Note: the PDK is modified. The flow below ran on ASAP7 with modified .lib files, in which the cells' delays, pin capacitances and power were randomly rescaled. The results are therefore not those of the original ASAP7. The other PDK files (.lef, .gds, wire RC) are unchanged.

<file path="src/rtl/rom_arbiter.sv">
// Two-port arbiter in front of a registered single-port ROM.
// Port A (CPU) has priority; port B is guaranteed a grant after MAXWAIT consecutive losses.
module rom_arbiter #(
  parameter int unsigned AW      = 16,
  parameter int unsigned MAXWAIT = 4
) (
  input  logic          clock,
  input  logic          reset,
  input  logic          a_req,
  input  logic [AW-1:0] a_addr,
  output logic          a_ack,
  output logic [7:0]    a_q,
  input  logic          b_req,
  input  logic [AW-1:0] b_addr,
  output logic          b_ack,
  output logic [7:0]    b_q,
  output logic [AW-1:0] rom_a,
  input  logic [7:0]    rom_q,
  output logic          busy
);

  localparam logic [3:0] WAIT_LIMIT = 4'(MAXWAIT);

  typedef enum logic [1:0] {
    IDLE,
    ADDR,
    DATA
  } state_t;

  typedef enum logic {
    OWN_A,
    OWN_B
  } owner_t;

  state_t        state;
  state_t        state_nx;
  owner_t        owner;
  owner_t        owner_nx;
  logic [3:0]    bwait;
  logic [3:0]    bwait_nx;
  logic [AW-1:0] rom_a_nx;
  logic          a_done;
  logic          b_done;

  always_comb begin
    state_nx = state;
    owner_nx = owner;
    bwait_nx = bwait;
    rom_a_nx = rom_a;
    a_done   = 1'b0;
    b_done   = 1'b0;
    unique case (state)
      IDLE: begin
        // A wins unless B is also requesting and has already lost WAIT_LIMIT times.
        if (a_req && (!b_req || (bwait < WAIT_LIMIT))) begin
          owner_nx = OWN_A;
          rom_a_nx = a_addr;
          state_nx = ADDR;
          if (b_req) begin
            bwait_nx = (bwait == WAIT_LIMIT) ? bwait : bwait + 4'd1;
          end
        end else if (b_req) begin
          owner_nx = OWN_B;
          rom_a_nx = b_addr;
          bwait_nx = '0;
          state_nx = ADDR;
        end
      end
      ADDR: begin
        state_nx = DATA;
      end
      DATA: begin
        a_done   = (owner == OWN_A);
        b_done   = (owner == OWN_B);
        state_nx = IDLE;
      end
      default: begin
        state_nx = IDLE;
      end
    endcase
  end

  always_ff @(posedge clock or posedge reset) begin
    if (reset) begin
      state <= IDLE;
      owner <= OWN_A;
      bwait <= '0;
      rom_a <= '0;
      a_q   <= '0;
      b_q   <= '0;
      a_ack <= 1'b0;
      b_ack <= 1'b0;
    end else begin
      state <= state_nx;
      owner <= owner_nx;
      bwait <= bwait_nx;
      rom_a <= rom_a_nx;
      a_ack <= a_done;
      b_ack <= b_done;
      if (a_done) begin
        a_q <= rom_q;
      end
      if (b_done) begin
        b_q <= rom_q;
      end
    end
  end

  assign busy = (state != IDLE);

endmodule
</file>
<file path="config.mk">
export PLATFORM = asap7
export DESIGN_NAME = rom_arbiter
export DESIGN_NICKNAME = d
export VERILOG_FILES = /design/src/rtl/rom_arbiter.sv
export SDC_FILE = /design/constraint.sdc
export NUM_CORES = 1
export LEC_CHECK = 0
export ABC_CLOCK_PERIOD_IN_PS = 270
export BC_NLDM_LIB_FILES = /design/modified/asap7sc7p5t_AO_RVT_FF_nldm_211120.lib /design/modified/asap7sc7p5t_INVBUF_RVT_FF_nldm_220122.lib /design/modified/asap7sc7p5t_OA_RVT_FF_nldm_211120.lib /design/modified/asap7sc7p5t_SIMPLE_RVT_FF_nldm_211120.lib /design/modified/asap7sc7p5t_SEQ_RVT_FF_nldm_220123.lib
export BUFFER_PORTS_ARGS = -buffer_cell BUFx2_ASAP7_75t_R
export CORE_MARGIN = 1
export CORE_UTILIZATION = 51
export CORNER = BC
export CTS_CLUSTER_SIZE = 20
export DETAILED_ROUTE_END_ITERATION = 10
export PLACE_DENSITY = 0.82
export SLEW_MARGIN = 10
export SYNTH_ARGS = -nofsm -noshare
export SYNTH_HDL_FRONTEND = slang
export SYNTH_SLANG_ARGS = --single-unit
</file>
<file path="constraint.sdc">
# times in ps, capacitances in fF
create_clock -name clock -period 270 [get_ports clock]
set_input_delay 54 -clock clock [delete_from_list [all_inputs] [get_ports clock]]
set_output_delay 54 -clock clock [all_outputs]
set_load 1 [all_outputs]
</file>
<file path="asap7_excerpts/config.mk">
# From asap7/config.mk (excerpt)
# The design's config.mk overrides what is set with ?=.
export DONT_USE_CELLS          = *x1p*_ASAP7* *xp*_ASAP7*
export DONT_USE_CELLS          += SDF* ICG*
export IO_PLACER_H             ?= M4
export IO_PLACER_V             ?= M5
export PLACE_DENSITY ?= 0.60
export MIN_ROUTING_LAYER       ?= M2
export MIN_CLK_ROUTING_LAYER   ?= M4
export MAX_ROUTING_LAYER       ?= M7
</file>
<file path="asap7_excerpts/tech.lef">
# From asap7/lef/asap7_tech_1x_201209.lef (excerpt)
LAYER M2
  TYPE ROUTING ;
  DIRECTION HORIZONTAL ;
  WIDTH 0.018 ;
  PITCH 0.045 0.036 ;
END M2
LAYER M3
  TYPE ROUTING ;
  DIRECTION VERTICAL ;
  PITCH 0.036 ;
  WIDTH 0.018 ;
END M3
LAYER M4
  TYPE ROUTING ;
  DIRECTION HORIZONTAL ;
  PITCH 0.048 ;
  WIDTH 0.024 ;
END M4
LAYER M5
  TYPE ROUTING ;
  DIRECTION VERTICAL ;
  PITCH 0.048 ;
  WIDTH 0.024 ;
END M5
LAYER M6
  TYPE ROUTING ;
  DIRECTION HORIZONTAL ;
  PITCH 0.064 ;
  WIDTH 0.032 ;
END M6
LAYER M7
  TYPE ROUTING ;
  DIRECTION VERTICAL ;
  PITCH 0.064 ;
  WIDTH 0.032 ;
  TYPE ROUTING ;
  DIRECTION VERTICAL ;
END M7
# From asap7/lef/asap7sc7p5t_28_R_1x_220121a.lef (excerpt)
SITE asap7sc7p5t
  CLASS CORE ;
  SIZE 0.054 BY 0.270 ;
END asap7sc7p5t
</file>
<file path="asap7_excerpts/setRC.tcl">
# From asap7/setRC.tcl (excerpt)
# Resistance in kohm and capacitance in fF, per um of wire. Final timing uses extracted values instead.
set_layer_rc -layer M2 -resistance 4.62311E-02 -capacitance 1.84542E-01
set_layer_rc -layer M3 -resistance 3.63251E-02 -capacitance 1.53955E-01
set_layer_rc -layer M4 -resistance 2.03083E-02 -capacitance 1.89434E-01
set_layer_rc -layer M5 -resistance 1.93005E-02 -capacitance 1.71593E-01
set_layer_rc -layer M6 -resistance 1.18619E-02 -capacitance 1.76146E-01
set_layer_rc -layer M7 -resistance 1.25311E-02 -capacitance 1.47030E-01
set_wire_rc -signal -resistance 3.23151E-02 -capacitance 1.73323E-01
set_wire_rc -clock -resistance 5.13971E-02 -capacitance 1.44549E-01
</file>
<file path="asap7_excerpts/modified/cells.lib">
/* modified .lib (not the original values) */
/* An excerpt, not the whole library; the values are the modified ones that the flow read. It holds,
   for a selection of cell families, the type with the most instances after synthesis. Some cells of
   the worst setup path after layout are included. Some of that path's arcs have their delay table,
   with only the index points near the path's slews and loads. Where several tables fit an arc's
   edges, the slowest sets its delay; tables that set no delay on this path are left out. Further
   tables are examples, with their first few index points only. All files have the units and
   conditions of the first. Other cells, attributes and tables are omitted. */
/* /design/modified/asap7sc7p5t_AO_RVT_FF_nldm_211120.lib (modified) */
library (asap7sc7p5t_AO_RVT_FF_nldm_211120) {
  delay_model : table_lookup;
  capacitive_load_unit (1,ff);
  leakage_power_unit : "1pW";
  time_unit : "1ps";
  voltage_unit : "1V";
  nom_voltage : 0.77;
  lu_table_template (delay_template_7x7_x1) {
    variable_1 : input_net_transition;
    variable_2 : total_output_net_capacitance;
  }
  cell (AO21x1_ASAP7_75t_R) {
    area : 0.08748;
    leakage_power () {
      value : 100.879;
    }
    pin (Y) {
      direction : output;
      function : "(A1 * A2) + (B)";
      max_capacitance : 46.08;
      timing () {
        related_pin : "A1";
        timing_sense : positive_unate;
        timing_type : combinational;
        cell_rise (delay_template_7x7_x1) {
          index_1 ("5, 10");
          index_2 ("0.72, 1.44");
          values ( \
            "18.2121, 21.5719", \
            "19.5089, 22.8741" \
          );
        }
      }
    }
    pin (A1) {
      direction : input;
      capacitance : 0.78741;
    }
    pin (A2) {
      direction : input;
      capacitance : 0.8054;
    }
    pin (B) {
      direction : input;
      capacitance : 0.805768;
    }
  }
}
/* /design/modified/asap7sc7p5t_INVBUF_RVT_FF_nldm_220122.lib (modified) */
library (asap7sc7p5t_INVBUF_RVT_FF_nldm_211120) {
  lu_table_template (delay_template_7x7_x1) {
    variable_1 : input_net_transition;
    variable_2 : total_output_net_capacitance;
  }
  power_lut_template (power_template_7x7_x1) {
    variable_1 : input_transition_time;
    variable_2 : total_output_net_capacitance;
  }
  cell (BUFx3_ASAP7_75t_R) {
    area : 0.08748;
    leakage_power () {
      value : 186.565;
    }
    pin (Y) {
      direction : output;
      function : "A";
      max_capacitance : 92.16;
      timing () {
        related_pin : "A";
        timing_sense : positive_unate;
        timing_type : combinational;
        cell_fall (delay_template_7x7_x1) {
          index_1 ("20, 40");
          index_2 ("11.52, 23.04");
          values ( \
            "35.1113, 47.3729", \
            "41.7632, 54.0829" \
          );
        }
      }
    }
    pin (A) {
      direction : input;
      capacitance : 0.638032;
    }
  }
  cell (INVx1_ASAP7_75t_R) {
    area : 0.04374;
    leakage_power () {
      value : 38.161;
    }
    pin (Y) {
      direction : output;
      function : "!A";
      max_capacitance : 46.08;
      timing () {
        related_pin : "A";
        timing_sense : negative_unate;
        timing_type : combinational;
        cell_rise (delay_template_7x7_x1) {
          index_1 ("5, 10, 20");
          index_2 ("0.72, 1.44");
          values ( \
            "7.61913, 10.5162", \
            "9.78734, 12.9832", \
            "12.8558, 17.1008" \
          );
        }
      }
      internal_power () {
        related_pin : "A";
        rise_power (power_template_7x7_x1) {
          index_1 ("5, 10, 20");
          index_2 ("0.72, 1.44");
          values ( \
            "0.193581, 0.199371", \
            "0.186386, 0.18987", \
            "0.188899, 0.190261" \
          );
        }
      }
    }
    pin (A) {
      direction : input;
      capacitance : 0.772599;
    }
  }
}
/* /design/modified/asap7sc7p5t_OA_RVT_FF_nldm_211120.lib (modified) */
library (asap7sc7p5t_OA_RVT_FF_nldm_211120) {
  lu_table_template (delay_template_7x7_x1) {
    variable_1 : input_net_transition;
    variable_2 : total_output_net_capacitance;
  }
  cell (OA211x2_ASAP7_75t_R) {
    area : 0.11664;
    leakage_power () {
      value : 190.075;
    }
    pin (Y) {
      direction : output;
      function : "(A1 * B * C) + (A2 * B * C)";
      max_capacitance : 92.16;
    }
    pin (A1) {
      direction : input;
      capacitance : 0.519519;
    }
    pin (A2) {
      direction : input;
      capacitance : 0.547602;
    }
    pin (B) {
      direction : input;
      capacitance : 0.419536;
    }
    pin (C) {
      direction : input;
      capacitance : 0.429371;
    }
  }
  cell (OAI21x1_ASAP7_75t_R) {
    area : 0.11664;
    pin (Y) {
      direction : output;
      function : "(!A1 * !A2) + (!B)";
      max_capacitance : 46.08;
      timing () {
        related_pin : "B";
        timing_sense : negative_unate;
        timing_type : combinational;
        when : "(!A1 * A2)";
        cell_fall (delay_template_7x7_x1) {
          index_1 ("5, 10");
          index_2 ("2.88, 5.76");
          values ( \
            "15.4655, 23.7391", \
            "17.4627, 25.7927" \
          );
        }
      }
    }
    pin (A1) {
      direction : input;
      capacitance : 1.18964;
    }
    pin (A2) {
      direction : input;
      capacitance : 1.03576;
    }
    pin (B) {
      direction : input;
      capacitance : 1.32373;
    }
  }
}
/* /design/modified/asap7sc7p5t_SIMPLE_RVT_FF_nldm_211120.lib (modified) */
library (asap7sc7p5t_SIMPLE_RVT_FF_nldm_250407) {
  lu_table_template (delay_template_7x7) {
    variable_1 : input_net_transition;
    variable_2 : total_output_net_capacitance;
  }
  power_lut_template (power_template_7x7) {
    variable_1 : input_transition_time;
    variable_2 : total_output_net_capacitance;
  }
  cell (AND2x4_ASAP7_75t_R) {
    area : 0.1458;
    pin (Y) {
      direction : output;
      function : "(A * B)";
      max_capacitance : 184.32;
      timing () {
        related_pin : "A";
        timing_sense : positive_unate;
        timing_type : combinational;
        cell_rise (delay_template_7x7) {
          index_1 ("20, 40, 80");
          index_2 ("2.88, 5.76");
          values ( \
            "19.6974, 22.6384", \
            "22.5378, 25.5361", \
            "26.3358, 29.4166" \
          );
        }
      }
    }
    pin (A) {
      direction : input;
      capacitance : 1.45549;
    }
    pin (B) {
      direction : input;
      capacitance : 1.40262;
    }
  }
  cell (AND3x1_ASAP7_75t_R) {
    area : 0.08748;
    cell_leakage_power : 67.7064;
    leakage_power () {
      value : 67.7064;
    }
    pin (Y) {
      direction : output;
      function : "(A * B * C)";
      max_capacitance : 46.08;
    }
    pin (A) {
      direction : input;
      capacitance : 0.842785;
    }
    pin (B) {
      direction : input;
      capacitance : 0.790057;
    }
    pin (C) {
      direction : input;
      capacitance : 0.832588;
    }
  }
  cell (NAND2x1_ASAP7_75t_R) {
    area : 0.08748;
    cell_leakage_power : 126.329;
    leakage_power () {
      value : 126.329;
    }
    pin (Y) {
      direction : output;
      function : "(!A) + (!B)";
      max_capacitance : 46.08;
      timing () {
        related_pin : "A";
        timing_sense : negative_unate;
        timing_type : combinational;
        cell_rise (delay_template_7x7) {
          index_1 ("5, 10, 20");
          index_2 ("0.72, 1.44, 2.88");
          values ( \
            "7.91004, 9.95234, 13.9223", \
            "9.58186, 11.6364, 15.6333", \
            "12.5402, 14.9847, 19.1393" \
          );
        }
      }
    }
    pin (A) {
      direction : input;
      capacitance : 1.26241;
    }
    pin (B) {
      direction : input;
      capacitance : 1.26424;
    }
  }
  cell (NOR2x1_ASAP7_75t_R) {
    area : 0.08748;
    cell_leakage_power : 51.3776;
    leakage_power () {
      value : 51.3776;
    }
    pin (Y) {
      direction : output;
      function : "(!A * !B)";
      max_capacitance : 46.08;
      timing () {
        related_pin : "A";
        timing_sense : negative_unate;
        timing_type : combinational;
        cell_rise (delay_template_7x7) {
          index_1 ("5, 10");
          index_2 ("0.72, 1.44, 2.88");
          values ( \
            "12.9051, 16.4981, 23.5256", \
            "15.2232, 18.9308, 25.9934" \
          );
        }
      }
    }
    pin (A) {
      direction : input;
      capacitance : 1.00228;
    }
    pin (B) {
      direction : input;
      capacitance : 1.01585;
    }
  }
  cell (OR3x1_ASAP7_75t_R) {
    area : 0.08748;
    cell_leakage_power : 84.4558;
    leakage_power () {
      value : 84.4558;
    }
    pin (Y) {
      direction : output;
      function : "(A) + (B) + (C)";
      max_capacitance : 46.08;
      timing () {
        related_pin : "C";
        timing_sense : positive_unate;
        timing_type : combinational;
        cell_fall (delay_template_7x7) {
          index_1 ("40, 80");
          index_2 ("0.72, 1.44");
          values ( \
            "44.5465, 49.2696", \
            "51.6752, 56.5914" \
          );
        }
      }
      internal_power () {
        related_pin : "C";
        rise_power (power_template_7x7) {
          index_1 ("5, 10, 20");
          index_2 ("0.72, 1.44, 2.88");
          values ( \
            "0.30115, 0.311005, 0.319094", \
            "0.293653, 0.30149, 0.310771", \
            "0.28662, 0.293628, 0.302265" \
          );
        }
      }
    }
    pin (A) {
      direction : input;
      capacitance : 0.666769;
    }
    pin (B) {
      direction : input;
      capacitance : 0.625451;
    }
    pin (C) {
      direction : input;
      capacitance : 0.659193;
    }
  }
  cell (TIEHIx1_ASAP7_75t_R) {
    area : 0.04374;
    cell_leakage_power : 1.15889;
    leakage_power () {
      value : 1.15889;
    }
    pin (H) {
      direction : output;
      function : "1";
    }
  }
}
/* /design/modified/asap7sc7p5t_SEQ_RVT_FF_nldm_220123.lib (modified) */
library (asap7sc7p5t_SEQ_RVT_FF_nldm_220123) {
  lu_table_template (delay_template_7x7) {
    variable_1 : input_net_transition;
    variable_2 : total_output_net_capacitance;
  }
  power_lut_template (passive_power_template_7x1) {
    variable_1 : input_transition_time;
  }
  cell (DFFASRHQNx1_ASAP7_75t_R) {
    area : 0.37908;
    leakage_power () {
      value : 194.484;
    }
    pin (QN) {
      direction : output;
      function : "IQN";
      max_capacitance : 46.08;
      timing () {
        related_pin : "CLK";
        timing_sense : non_unate;
        timing_type : rising_edge;
        cell_rise (delay_template_7x7) {
          index_1 ("20, 40, 80, 160");
          index_2 ("2.88, 5.76");
          values ( \
            "75.3062, 89.7279", \
            "81.1594, 95.5801", \
            "88.8277, 103.24", \
            "98.7319, 113.153" \
          );
        }
      }
    }
    pin (CLK) {
      direction : input;
      capacitance : 0.608814;
      internal_power () {
        when : "(!D * !RESETN * !SETN * !QN)";
        rise_power (passive_power_template_7x1) {
          index_1 ("5, 10, 20");
          values ( \
            "0.36126, 0.356033, 0.35097" \
          );
        }
      }
    }
    pin (D) {
      direction : input;
      capacitance : 0.754349;
    }
    pin (RESETN) {
      direction : input;
      capacitance : 0.97152;
    }
    pin (SETN) {
      direction : input;
      capacitance : 1.409;
    }
    ff (IQN,IQNN) {
      clear : "!SETN";
      clocked_on : "CLK";
      next_state : "!D";
      preset : "!RESETN";
    }
  }
}
</file>
Results with the modified .lib:
# Yosys cells after proc, flatten, opt, wreduce, memory -nomap -nowiden
# Index checks and enable logic that the tools add are counted.
dict set report word_totals {
  input_bits 44
  latch_bits 0
  n_memories 0
  out_inout_bits 35
  ramBits 0
  rom_bits 0
  word_cells 37
  ff_bits 41
}
dict set report op_classes {
  n_mux 13
  n_mul 0
  add_sub_neg 1
  n_bitwise 1
  shifts 0
  eq_ne 5
  order_cmp 1
  n_div 0
  reduce_logical 8
}
# op n
set ops {}
lappend ops {{two-way mux 16 bit} 2}
lappend ops {{two-way mux 4 bit} 4}
lappend ops {{adder 4 x 1 -> 4 bit (second input constant)} 1}
lappend ops {{equality test 4 x 3 -> 1 bit (second input constant)} 1}
lappend ops {{< comparator 4 x 3 -> 1 bit (second input constant)} 1}
lappend ops {{two-way mux 1 bit} 4}
lappend ops {{two-way mux 2 bit} 2}
lappend ops {{case mux 2 bit (2 select lines)} 1}
lappend ops {{nonzero test 2 bit} 2}
lappend ops {{!= test 3 bit (second input constant)} 1}
lappend ops {{AND reduction 3 bit} 1}
lappend ops {{equality test 2 x 1 -> 1 bit (second input constant)} 1}
lappend ops {{equality test 2 bit (second input constant)} 1}
lappend ops {{zero test 2 bit} 1}
lappend ops {{!= test 2 bit (second input constant)} 1}
lappend ops {{AND reduction 2 bit} 1}
lappend ops {{logical AND 1 bit} 1}
lappend ops {{zero test 1 bit} 1}
lappend ops {{logical OR 1 bit} 1}
lappend ops {{NOT 1 bit} 1}

# Longest topological paths before layout
dict set report logic_depth {
  depth_word 5
  ltp_mapped 5
  ltp_nobuf 4
}

# Least setup slack after synthesis
# OpenSTA, ideal clock, no wires.
dict set report synth_timing {
  path_type {register -> register}
  from {reg state[1]}
  to {reg rom_a[0]}
  stages_incl_launch_ff 6
  arrival_time_ps 227.7
  n_path_buf 1
  synth_period_minus_slack_ps 250.2
  setup_slack_ps 19.8
  setup_ps 22.5
  required_ps 247.5
  cell_sequence {DFFASRHQNx1 > AND2x4 > OAI21x1 > INVx1 > BUFx3 > OA211x2}
}
dict set report synth_between {
  elab_chain_len 2
}
# item line
set synth_rtl {}
lappend synth_rtl {{start: declaration} 35} ;# state_t state;
lappend synth_rtl {{start signal: assignment} 94} ;# state <= state_nx;
lappend synth_rtl {{zero test 2 bit} 52} ;# unique case (state)
lappend synth_rtl {{AND reduction 2 bit (no line)} -}
lappend synth_rtl {{end signal: assignment} 97} ;# rom_a <= rom_a_nx;
lappend synth_rtl {{end: declaration} 17} ;# output logic [AW-1:0] rom_a,
# Every way passes these cells.
# A chain may end at the register's enable or synchronous reset.

# Worst setup path after layout
dict set report layout_timing {
  from {reg state[0]}
  to {reg rom_a[14]}
}
# The elaborated chain is that of the path after synthesis.

# Use of the excerpt's cells after synthesis
# lib_cell n total_area_um2
set synth_cells_by_type {}
lappend synth_cells_by_type {INVx1 43 1.881}
lappend synth_cells_by_type {DFFASRHQNx1 41 15.542}
lappend synth_cells_by_type {OR3x1 35 3.062}
lappend synth_cells_by_type {OA211x2 16 1.866}
lappend synth_cells_by_type {BUFx3 5 0.437}
lappend synth_cells_by_type {AO21x1 3 0.262}
lappend synth_cells_by_type {AND3x1 2 0.175}
lappend synth_cells_by_type {AND2x4 1 0.146}
lappend synth_cells_by_type {OAI21x1 1 0.117}
lappend synth_cells_by_type {NAND2x1 1 0.087}
lappend synth_cells_by_type {NOR2x1 1 0.087}
lappend synth_cells_by_type {TIEHIx1 1 0.044}
lappend synth_cells_by_type {{types not in the excerpt (10)} 45 4.170}
lappend synth_cells_by_type {{all cells} 195 27.877}

# Worst setup path after layout, arc by arc
# With extracted wires. A load is pins plus wire; the timer also models wire resistance, so a delay can differ from the table's value at that load.
dict set report layout_launch {
  path_type {register -> register}
  launch_clock_arrival_ps 55.8
}
# lib_cell arc edges wire_delay_in_ps in_slew_ps load_fF cell_delay_ps
set layout_path_arcs {}
lappend layout_path_arcs {DFFASRHQNx1 {CLK -> QN} {rise -> rise} 0.0 44.3 4.00 87.5}
lappend layout_path_arcs {AND2x4 {A -> Y} {rise -> rise} 0.2 51.7 2.15 22.9}
lappend layout_path_arcs {OAI21x1 {B -> Y} {rise -> fall} 0.1 9.3 2.93 17.3}
lappend layout_path_arcs {BUFx3 {A -> Y} {fall -> fall} 0.1 27.5 17.24 42.7}
lappend layout_path_arcs {OR3x1 {C -> Y} {fall -> fall} 2.8 46.4 0.68 45.4}
lappend layout_path_arcs {OA211x2 {C -> Y} {fall -> fall} 0.1 16.7 0.95 42.4}
dict set report layout_path_end {
  arrival_time_ps 317.4
  required_ps 327.0
  setup_slack_ps 9.7
}

Results with the modified .lib:
==> results.toml <==
[power]
power-per-cell-area_mw_per_mm2 = 34000
max-vdd-ir-drop_uv = 7000
power.leakage_nw = 23.6

[place]
port_buffers = 78
dpl.hpwl_um = 472
routabilityCongestion = 0.553

[setup_path]
cp-start-kind = "register"
critical_path.cell_chain = "AND2x4 > OAI21x1 > BUFx3 > OR3x1 > OA211x2"
worstPathRequired_ps = 327
crit_path_end_kind = "register"
crit_path_max_fanout = 22
wp_data_arrival_ps = 317
reg2reg_setup_slack_ps = 10
worst_path_max_delay_cell = "DFFASRHQNx1"
slowest_delay_ps = 87
critical_setup_path_kind = "reg2reg"

[timing]
tns_ps = 0
rsz0062_at_grt = "false"
finalHoldWorstSlack_ps = 13.8
setup_viol = 0
max-slew-margin-rel_pct = 71.3
max_clock_freq_mhz = 3840
fin_crit_sh_pct = 96.4
hold_viol_final = 0
clock_skew_ps = 8.69
fin_crit_ps = 260
maxSlewViolCount = 0
timing_worst_slew_pin_value_ps = 91.8

[detailed_routing]
route.vias.total = 2250
dr_iter_0_viols = 52
average_wire_length_per_cell_after_detail_routing_um = 1.58
drc = 0
drt-vias-per-instance = 5.95
dr.pass1.iters = 2
routed_wl_um = 598
postRouteAntennaNets = 0

[logic_synthesis]
netlist-cell-type-count = 22
synth.ff_latch_count = 41
syn-mean-instance-area_um2 = 0.143
synth-seq-area-share_pct = 55.8
yosysWarningCount = 1
syn_inst = 195
syn-cell-area_um2 = 27.9

[floorplanning]
design.portCount = 79
num_rows = 27
floorplan.initialDensity_pct = 52.1
die_y_extent_um = 9.39
die_w_um = 9.39
design.core.area_um2 = 53.5
die-area_um2 = 88.2

[grt]
number_of_global_route_vias_before_repair = 2145
grt_start_max_net_pins = 26
track_usage_pct = 8.42
grt_pass1_wl_um = 938
globalRouteOverflowTotal = 0

[finish]
layout_commonest_cell = "BUFx2"
nNetsFinal = 367
mostFrequentLayoutCells = "BUFx2 (84), INVx1 (42), DFFASRHQNx1 (41), TIEHIx1 (41), OR3x1 (35)"
antennaDiodeCount = 0
areaGrowthSynthToFinish_pct = 37.2
drive_gt1_share_pct = 47.2
finish.utilization_pct = 71.5
num-fill-cells = 282

[clock_tree]
cts-resized-gates = 0
clk_latency_ps = 60
cts_inserted_buffers = 5
cts_tree = "built"
clk_transition_reported_paths_ps = 50
ctsLongestPathBuffers = 2
ctsRootBufferMaster = "BUFx2"
cts.htree.levels = 2
cts_sinks = 41
cts_setup_buffers = 0

[status]
outcome = "completed"

[hold_path]
min-delay-path-class = "in2async"

[job]
max_cap_violations = 0
==> power breakdown <==
group,switching [mW],internal [mW]
Combinational,0.269,0.365
Clock,0.0943,0.107
Sequential,0.0453,0.422
Total,0.409,0.894
==> registers in the layout, summed over array words and instances (netlist names) <==
| register | flops |
|---|---|
| a_ack | 1 |
| a_q | 8 |
| b_ack | 1 |
| b_q | 8 |
| bwait | 4 |
| owner | 1 |
| rom_a | 16 |
| state | 2 |
==> kinds of logic after synthesis <==
logic type	share of synthesized area (%)
other	0.157
buffers and inverters	9.99
DFF	55.8
AOI/OAI and AO/OA	15.6
and+or+nand+nor	18.5
==> worst max-delay path, delay by kind of cell (launching register included) <==
kind	cells	cell delay, ps
AO/OA/AOI/OAI	2	60
buffers and inverters	1	43
AND/OR/NAND/NOR	2	68
flip-flops	1	87
==> path summary, 6_finish.rpt <==
check / cells after the start / startpoint / end
setup / recovery: 5 / state[0] / rom_a[14]
hold / removal: 3 / reset / rom_a[12]
setup reg to reg: 5 / state[0] / rom_a[14]
hold reg to reg: 1 / bwait[2] / bwait[2]
max in group asynchronous: 4 / reset / owner
min in group clock: 3 / rom_q[4] / a_q[4]
==> per-layer routing <==
layer  track usage, %  share of wire [%]  vias to the layer above  routed length, um
M1                  -                  -                      841                  -
M2               16.6                 31                     1172                186
M3               17.5                 50                      169                301
M4               1.96                9.2                       68                 55
M5               5.26                9.0                        0                 54
M6                  0                  0                        0                  0
M7                  0                  0                        -                  0
==> Yosys cell counts <==
| library cell | n | share of area (%) |
|---|---|---|
| AND3x1 | 2 | 0.63 |
| DFFASRHQNx1 | 41 | 56 |
| OAI21x1 | 1 | 0.42 |
| NOR2x1 | 1 | 0.31 |
| AND2x2 | 1 | 0.31 |
| AO21x2 | 1 | 0.37 |
| OR2x2 | 16 | 5.0 |
| INVx2 | 3 | 0.63 |
| TIEHIx1 | 1 | 0.16 |
| AND2x4 | 1 | 0.52 |
| AOI22x1 | 1 | 0.52 |
| AND4x1 | 1 | 0.37 |
| AOI21x1 | 1 | 0.42 |
| BUFx2 | 4 | 1.0 |
| AO21x1 | 3 | 0.94 |
| INVx1 | 43 | 6.7 |
| OR3x1 | 35 | 11 |
| OA21x2 | 16 | 5.9 |
| OA211x2 | 16 | 6.7 |
| AO32x1 | 1 | 0.42 |
| BUFx3 | 5 | 1.6 |
| NAND2x1 | 1 | 0.31 |
==> metrics by stage <==
stage | cell area [um^2] | power (mW) | worst slack [ps] | std cells
CTS | 38.3 | 1.30 | 8.58 | 378
global placement | 37.2 | 1.10 | 21.1 | 369
floorplan | 29.6 | 0.910 | 19.8 | 235
detailed placement | 37.2 | 1.11 | 15.7 | 369
finish | 38.3 | 1.30 | 9.67 | 378
global route | 38.3 | 1.34 | 2.48 | 378
==> cell type report <==
cell class              instances  area, um^2  share of cell area [%]
multi-input cells              98        9.51                    24.8
clock buffers                   6       0.802                    2.10
flip-flops and latches         41        15.5                    40.6
inverters                      46        2.07                    5.41
tie cells                      41        1.79                    4.69
repair buffers                 90        6.78                    17.7
well taps                      54        1.57                    4.12
clock inverters                 2       0.190                   0.495
==> what timing repair did <==
action                                 4_1_cts  5_1_grt
setup endpoints to repair                    0        0
endpoints found under the hold margin       16        0
hold buffers                                 1        0
Note: power is estimated with default switching activity, not from simulation.
